$ cat config.mk
export PLATFORM = ihp-sg13g2
export DESIGN_NAME = ber_stats_aggregator
export DESIGN_NICKNAME = d
export VERILOG_FILES = /design/src/rtl/ber_stats_pkg.sv /design/src/rtl/ber_stats_channel.sv /design/src/rtl/ber_stats_aggregator.sv
export SDC_FILE = /design/constraint.sdc
export NUM_CORES = 2
export LEC_CHECK = 0
export BUFFER_PORTS_ARGS = -buffer_cell sg13g2_buf_2
export CAP_MARGIN = 5
export CORE_ASPECT_RATIO = 0.6
export CORE_MARGIN = 22
export CORE_UTILIZATION = 60
export DETAILED_ROUTE_END_ITERATION = 8
export MAX_ROUTING_LAYER = Metal4
export PLACE_DENSITY_LB_ADDON = 0.05
export SLEW_MARGIN = 0
export SYNTH_ARGS = -nofsm -noshare
export SYNTH_HDL_FRONTEND = slang
export SYNTH_SLANG_ARGS = --single-unit
$ cat constraint.sdc
create_clock -name hb0_gtwiz_userclk_tx_usrclk2_int -period 3.1 [get_ports hb0_gtwiz_userclk_tx_usrclk2_int]
set_input_delay 0.62 -clock hb0_gtwiz_userclk_tx_usrclk2_int [delete_from_list [all_inputs] [get_ports hb0_gtwiz_userclk_tx_usrclk2_int]]
set_output_delay 0.62 -clock hb0_gtwiz_userclk_tx_usrclk2_int [all_outputs]
set_load 0.02 [all_outputs]
$ cat src/rtl/ber_stats_pkg.sv
// -----------------------------------------------------------------------------
// ber_stats_pkg
// Shared types and helpers for the BER statistics aggregator.
//   ch_rec_t   : one channel's counter set (live or shadow copy). Fields are
//                sized for the widest supported build (CNT_W <= 32,
//                ACC_W <= 64). Narrower builds keep the unused upper bits at 0.
//   sat_add()  : unsigned add that clamps at 2^w-1 and reports the clamp.
//   SNAP_CNT_W : width of the wrapping snapshot counter.
// -----------------------------------------------------------------------------
package ber_stats_pkg;

    localparam int SNAP_CNT_W = 16;
    localparam int MAX_CNT_W  = 32;
    localparam int MAX_ACC_W  = 64;

    typedef struct packed {
        logic [MAX_CNT_W-1:0] frames;
        logic [MAX_CNT_W-1:0] last_err;
        logic [MAX_CNT_W-1:0] last_bits;
        logic [MAX_ACC_W-1:0] acc_err;
        logic [MAX_ACC_W-1:0] acc_bits;
        logic                 sat;
    } ch_rec_t;

    typedef struct packed {
        logic                 ovf;
        logic [MAX_ACC_W-1:0] sum;
    } sat_sum_t;

    // Both operands must already be below 2^w. The extra carry bit lets the
    // comparison against the w-bit limit work for w up to MAX_ACC_W.
    function automatic sat_sum_t sat_add(input logic [MAX_ACC_W-1:0] a,
                                         input logic [MAX_ACC_W-1:0] b,
                                         input int                   w);
        logic [MAX_ACC_W:0] full;
        logic [MAX_ACC_W:0] lim;
        sat_sum_t           r;
        full = {1'b0, a} + {1'b0, b};
        lim  = ((MAX_ACC_W+1)'(1) << w) - (MAX_ACC_W+1)'(1);
        if (full > lim) begin
            r.ovf = 1'b1;
            r.sum = lim[MAX_ACC_W-1:0];
        end else begin
            r.ovf = 1'b0;
            r.sum = full[MAX_ACC_W-1:0];
        end
        return r;
    endfunction

endpackage

$ cat src/rtl/ber_stats_channel.sv
// -----------------------------------------------------------------------------
// ber_stats_channel
// One checker channel: live counters updated per finished frame, plus a
// shadow copy frozen on snap.
// Ports:
//   clk, rst          : clock, synchronous active-high reset
//   frame_done        : one-cycle pulse, frame_errors/frame_bits valid
//   frame_errors/bits : per-frame results, CNT_W bits
//   clear             : one-cycle clear of live counters (wins over frame_done)
//   snap              : one-cycle copy of live (pre-update) values to shadow
//   shadow            : current shadow record
// -----------------------------------------------------------------------------
module ber_stats_channel
    import ber_stats_pkg::*;
#(
    parameter int CNT_W = 32,
    parameter int ACC_W = 64
) (
    input  logic             clk,
    input  logic             rst,
    input  logic             frame_done,
    input  logic [CNT_W-1:0] frame_errors,
    input  logic [CNT_W-1:0] frame_bits,
    input  logic             clear,
    input  logic             snap,
    output ch_rec_t          shadow
);

    localparam logic [MAX_CNT_W-1:0] FRAMES_MAX =
        {MAX_CNT_W{1'b1}} >> (MAX_CNT_W - CNT_W);

    ch_rec_t  live_q, live_d;
    ch_rec_t  shadow_q, shadow_d;
    sat_sum_t err_sum, bits_sum;

    always_comb begin
        // NOTE: every output of this block gets a default first, so no path
        // leaves a variable unassigned and no latch is inferred.
        err_sum  = sat_add(MAX_ACC_W'(frame_errors), live_q.acc_err, ACC_W);
        bits_sum = sat_add(MAX_ACC_W'(frame_bits), live_q.acc_bits, ACC_W);
        live_d   = live_q;
        shadow_d = shadow_q;

        if (clear) begin
            live_d = '0;
        end else if (frame_done) begin
            live_d.frames    = (live_q.frames == FRAMES_MAX) ? live_q.frames
                                                             : live_q.frames + 1'b1;
            live_d.last_err  = MAX_CNT_W'(frame_errors);
            live_d.last_bits = MAX_CNT_W'(frame_bits);
            live_d.acc_err   = err_sum.sum;
            live_d.acc_bits  = bits_sum.sum;
            live_d.sat       = live_q.sat | err_sum.ovf | bits_sum.ovf;
        end

        // Shadow takes live_q, i.e. the values before this cycle's
        // clear or frame update.
        if (snap) begin
            shadow_d = live_q;
        end
    end

    always_ff @(posedge clk) begin
        // NOTE: state registers use non-blocking assignment so every flop
        // samples the pre-edge value of every other flop.
        if (rst) begin
            live_q   <= '0;
            shadow_q <= '0;
        end else begin
            live_q   <= live_d;
            shadow_q <= shadow_d;
        end
    end

    assign shadow = shadow_q;

endmodule

$ cat src/rtl/ber_stats_aggregator.sv
// -----------------------------------------------------------------------------
// ber_stats_aggregator
// Per-channel BER statistics for NUM_CH traffic checkers, frozen coherently
// into shadow registers and shown one channel at a time to the VIO.
// Ports:
//   hb0_gtwiz_userclk_tx_usrclk2_int : sole clock
//   sys_reset                : synchronous active-high reset
//   frame_done[NUM_CH]       : per-channel frame-result strobe
//   frame_errors/frame_bits  : packed per-channel results, ch i at [i*CNT_W +: CNT_W]
//   error_accumulator_clear  : VIO level, rising edge clears live counters
//   snapshot_req             : VIO level, rising edge takes a snapshot
//   ch_sel                   : channel shown on the outputs (>= NUM_CH reads 0)
//   num_frames_recvd .. acc_saturated : registered shadow of selected channel
//   snapshot_count           : wrapping count of snapshots taken
// -----------------------------------------------------------------------------
module ber_stats_aggregator
    import ber_stats_pkg::*;
#(
    parameter int NUM_CH           = 2,
    parameter int CNT_W            = 32,
    parameter int ACC_W            = 64,
    parameter int SEL_W            = 4,
    parameter int AUTO_SNAP_PERIOD = 0
) (
    input  logic                    hb0_gtwiz_userclk_tx_usrclk2_int,
    input  logic                    sys_reset,
    input  logic [NUM_CH-1:0]       frame_done,
    input  logic [NUM_CH*CNT_W-1:0] frame_errors,
    input  logic [NUM_CH*CNT_W-1:0] frame_bits,
    input  logic                    error_accumulator_clear,
    input  logic                    snapshot_req,
    input  logic [SEL_W-1:0]        ch_sel,
    output logic [CNT_W-1:0]        num_frames_recvd,
    output logic [CNT_W-1:0]        num_errors_this_fr,
    output logic [CNT_W-1:0]        total_bits_this_fr,
    output logic [ACC_W-1:0]        accumulated_error,
    output logic [ACC_W-1:0]        total_bits_accumulated,
    output logic                    acc_saturated,
    output logic [SNAP_CNT_W-1:0]   snapshot_count
);

    localparam int          PER_W    = 32;
    localparam logic [PER_W-1:0] PER_LAST =
        (AUTO_SNAP_PERIOD == 0) ? '0 : PER_W'(AUTO_SNAP_PERIOD - 1);

    logic                  clr_prev_q, clr_prev_d;
    logic                  snap_prev_q, snap_prev_d;
    logic [PER_W-1:0]      period_q, period_d;
    logic [SNAP_CNT_W-1:0] snap_cnt_q, snap_cnt_d;
    ch_rec_t               out_q, out_d;

    logic                  clear_edge;
    logic                  auto_tick;
    logic                  snap;
    ch_rec_t               shadow [NUM_CH];

    always_comb begin
        clr_prev_d  = error_accumulator_clear;
        snap_prev_d = snapshot_req;
        clear_edge  = error_accumulator_clear & ~clr_prev_q;
        auto_tick   = (AUTO_SNAP_PERIOD != 0) && (period_q == PER_LAST);
        // A manual edge and an auto tick in one cycle collapse into one snapshot.
        snap        = (snapshot_req & ~snap_prev_q) | auto_tick;

        if (AUTO_SNAP_PERIOD == 0 || auto_tick) begin
            period_d = '0;
        end else begin
            period_d = period_q + PER_W'(1);
        end

        snap_cnt_d = snap ? snap_cnt_q + SNAP_CNT_W'(1) : snap_cnt_q;

        out_d = '0;
        for (int i = 0; i < NUM_CH; i++) begin
            if (ch_sel == SEL_W'(i)) begin
                out_d = shadow[i];
            end
        end
    end

    for (genvar g = 0; g < NUM_CH; g++) begin : g_ch
        ber_stats_channel #(
            .CNT_W (CNT_W),
            .ACC_W (ACC_W)
        ) u_ch (
            .clk          (hb0_gtwiz_userclk_tx_usrclk2_int),
            .rst          (sys_reset),
            .frame_done   (frame_done[g]),
            .frame_errors (frame_errors[g*CNT_W +: CNT_W]),
            .frame_bits   (frame_bits[g*CNT_W +: CNT_W]),
            .clear        (clear_edge),
            .snap         (snap),
            .shadow       (shadow[g])
        );
    end

    always_ff @(posedge hb0_gtwiz_userclk_tx_usrclk2_int) begin
        if (sys_reset) begin
            clr_prev_q  <= 1'b0;
            snap_prev_q <= 1'b0;
            period_q    <= '0;
            snap_cnt_q  <= '0;
            out_q       <= '0;
        end else begin
            clr_prev_q  <= clr_prev_d;
            snap_prev_q <= snap_prev_d;
            period_q    <= period_d;
            snap_cnt_q  <= snap_cnt_d;
            out_q       <= out_d;
        end
    end

    assign num_frames_recvd       = out_q.frames[CNT_W-1:0];
    assign num_errors_this_fr     = out_q.last_err[CNT_W-1:0];
    assign total_bits_this_fr     = out_q.last_bits[CNT_W-1:0];
    assign accumulated_error      = out_q.acc_err[ACC_W-1:0];
    assign total_bits_accumulated = out_q.acc_bits[ACC_W-1:0];
    assign acc_saturated          = out_q.sat;
    assign snapshot_count         = snap_cnt_q;

endmodule

==> impl_metrics.yaml <==
die:
  tap_cells: 0
  core_um2: 173000
  die_area_um2: 214000
  ios: 379
  chipWidth_um: 582.7
  die_y_um: 367.2
  initial_core_util: 0.6038
  row_count: 85
setup_path:
  cp_data_arrival_time_ns: 3.13
  crit_end: "g_ch[1].u_ch.live_q[30]"
  r2r_cells: 16
  r2r-end: "g_ch[1].u_ch.live_q[30]"
  crit_start: "g_ch[1].u_ch.live_q[38]"
  r2r_start: "g_ch[1].u_ch.live_q[38]"
  endpoint_kind: "flop"
  worstSetupPathType: "flop to flop"
  ff2ff_setup_slack_ns: 0.22
  slowest_delay_ns: 0.24
  worstPathRequired_ns: 3.35
  slowest_stage: "dfrbpq_1"
  path_cells: "nand3_1, nor4_2, and2_1, nand3_1, nor3_2, and2_1, and2_1, nand2_2, nor3_2, nand2b_1, buf_1, a21oi_2, buf_2, buf_2, o21ai_1, a221oi_1"
  cp_common_cell: "and2_1"
  start_kind: "flop"
  critPathMaxFanout: 8
synthesis:
  avgSynthCellArea_um2: 15.92
  yosysSeqAreaShare: 0.5360
  synthCells: 6563
  yosys_warnings: 1
  synth_area_um2: 104500
  synthDistinctLibCells: 39
  synth_seq_cells: 1143
cells_and_area:
  fin_area_um2: 123700
  layout.nets: 8232
  drive_gt1_frac: 0.08744
  layout.cells.non_filler: 8108
  area_growth_pct: 18.44
  insertedDiodeCount: 0
clocking:
  cts_made_buffers: 192
  cts_sinks: 1143
  root_buffer: "buf_16"
  tritoncts: "built"
  cts.reportedPaths.clkPinSlew_ns: 0.03
  h-tree-depth: 5
  cts_hold_buffers: 0
  clock_latency_ns: 0.44
  cts_buffer_depth: 4
global_routing:
  grt_pass1_wl_um: 351300
  overflow: 0
  grt_max_degree: 17
  grt_util_all_layers: 0.1906
  antenna_found_initial: 1
  grt_pass1_vias: 48570
drt:
  dr_wl_metal4_um: 7642
  wl_um: 236400
  drc: 0
  drtIter0Drc: 2649
  avgRoutedWirePerCell_um: 29.16
  first_pass_iters: 5
  avgViaCountPerCell: 5.856
  wl_metal2_um: 108700
  vias: 47480
  wl_metal3_um: 120000
  postRouteAntennaNets: 0
power:
  power.leakage_nw: 3763
  ir_drop_mv: 8.084
  powerDensity_nw_per_um2: 296.6
sta:
  relSlewSlack: 0.7530
  fin_crit_ns: 2.880
  hold_violations: 0
  fanout_violations: 1
  skew_ns: 0.01541
  fmax_ghz: 0.3472
  grt_setup_unrepaired: "false"
  drv_slew: 0
  tightestPinTransition_ns: 0.6193
  min_period_over_period: 0.9290
  setup_viol: 0
placed_design:
  dp_cells: 7897
  place_hpwl_um: 189900
  place_area_um2: 114300
  portBuffers: 378
  routabilityCongestion: 0.6397
hold_path:
  hold_path.class: "flop to flop"
  whs_path_depth: 2
run_status:
  violations: "fanout limit"
  status: "complete, but fails checks"
job:
  cap_violations: 0
## cell families (layout without fill, tap and decap cells)
family	Yosys count	in the layout	share of synthesized area
xor+xnor	276	276	0.03835
simple gates	2596	2596	0.2023
compound gates	1501	1501	0.1435
mux	10	10	0.001737
flops	1143	1143	0.5360
buf+inv	1036	1439	0.07809
other cells	1	1143	0.00006947
## where the power goes
group / internal [mW] / switching (mW)
registers: 20.3 / 0.192
clock network: 9.71 / 4.69
logic: 0.549 / 1.24
total: 30.6 / 6.13
## metrics by stage
step | TNS, ns | utilization | setup slack, ns | power (mW) | hold WS [ns]
2_1_floorplan | 0 | - | 0.2340 | 21.87 | 0.2717
3_3_place_gp | -0.4834 | 0.6606 | -0.08240 | 22.34 | 0.2821
3_5_place_dp | -3.009 | 0.6606 | -0.1247 | 22.38 | 0.2864
4_1_cts | 0 | 0.7149 | 0.1703 | 36.67 | 0.2341
5_1_grt | 0 | 0.7151 | 0.003265 | 37.48 | 0.2667
6_report | 0 | 0.7151 | 0.2200 | 36.70 | 0.2908
## metal layers
layer   part of all wire  up-vias  track usage
Metal1                 -    24530            -
Metal2              0.46    21710       0.2967
Metal3              0.51     1237       0.2580
Metal4             0.032        0     0.001721
Metal5                 0        -            -
## synthesized netlist by cell type
cell | n | area (um^2)
a21o_1 | 37 | 469.9
a21oi_1 | 801 | 7267
a21oi_2 | 6 | 87.09
a221oi_1 | 137 | 1989
a22oi_1 | 259 | 2810
and2_1 | 259 | 2350
and2_2 | 1 | 10.89
and3_1 | 32 | 406.4
and4_1 | 31 | 450.0
and4_2 | 1 | 16.33
buf_1 | 685 | 4971
buf_16 | 2 | 90.72
buf_2 | 82 | 743.9
buf_4 | 43 | 624.2
buf_8 | 28 | 660.4
dfrbpq_1 | 1143 | 55990
inv_1 | 196 | 1067
mux2_1 | 10 | 181.4
nand2_1 | 1114 | 8085
nand2_2 | 3 | 32.66
nand2b_1 | 23 | 208.7
nand3_1 | 102 | 925.3
nand3b_1 | 6 | 76.20
nand4_1 | 69 | 751.2
nor2_1 | 687 | 4986
nor2_2 | 7 | 76.20
nor2b_1 | 30 | 272.2
nor2b_2 | 2 | 25.40
nor3_1 | 101 | 916.3
nor3_2 | 13 | 212.3
nor4_1 | 26 | 283.0
nor4_2 | 10 | 217.7
o21ai_1 | 261 | 2368
or2_1 | 52 | 471.7
or3_1 | 20 | 254.0
or4_1 | 7 | 101.6
tiehi | 1 | 7.258
xnor2_1 | 129 | 1872
xor2_1 | 147 | 2134
## worst min path at each step
stage	start	to	slack, ns
floorplan	g_ch[0].u_ch.live_q[64]	g_ch[0].u_ch.live_q[64]	0.27
global placement	g_ch[1].u_ch.live_q[142]	g_ch[1].u_ch.shadow[142]	0.28
detailed placement	g_ch[1].u_ch.live_q[141]	g_ch[1].u_ch.shadow[141]	0.29
CTS	g_ch[1].u_ch.shadow[38]	total_bits_accumulated[37]	0.23
global route	snapshot_req	snap_prev_q	0.27
finish	g_ch[1].u_ch.live_q[140]	g_ch[1].u_ch.shadow[140]	0.29
## cell type report
| type | instances | area [um^2] |
|---|---|---|
| tie | 1143 | 8295 |
| fill | 8021 | 49300 |
| multi-input combinational | 4383 | 40320 |
| inverter | 196 | 1067 |
| clock inverter | 1 | 5.443 |
| timing repair buffer | 1035 | 8671 |
| clock buffer | 207 | 9390 |
| sequential | 1143 | 55990 |
## layout by cell type, fill, tap and decap left out, drive strengths merged, types with 137 or more instances in the layout
cell and instances:
buf 1242, xor2 147, a21oi 807, a221oi 137, a22oi 259, tiehi 1143
nand2 1117, nor2 694, and2 260, inv 197, dfrbpq 1143, o21ai 261
## flip-flops by register name (all words and copies together) (netlist names)
| register | cells |
|---|---|
| snapshot_count | 16 |
| total_bits_this_fr | 32 |
| num_frames_recvd | 32 |
| total_bits_accumulated | 64 |
| clr_prev_q | 1 |
| acc_saturated | 1 |
| snap_prev_q | 1 |
| g_ch.u_ch.shadow | 450 |
| num_errors_this_fr | 32 |
| accumulated_error | 64 |
| g_ch.u_ch.live_q | 450 |
## critical path: cells and delay by family (launching register included)
family,cells,cell delay [ns]
simple gates,10,1.45
buf+inv,3,0.52
compound gates,3,0.47
flops,1,0.24
## timing repair
item / CTS / global route
hold endpoints to repair: 0 / 0
setup buffers: 0 / 3
gates resized for setup: 0 / 2
setup endpoints to repair: 0 / 21
(Power assumes the default switching activity.)
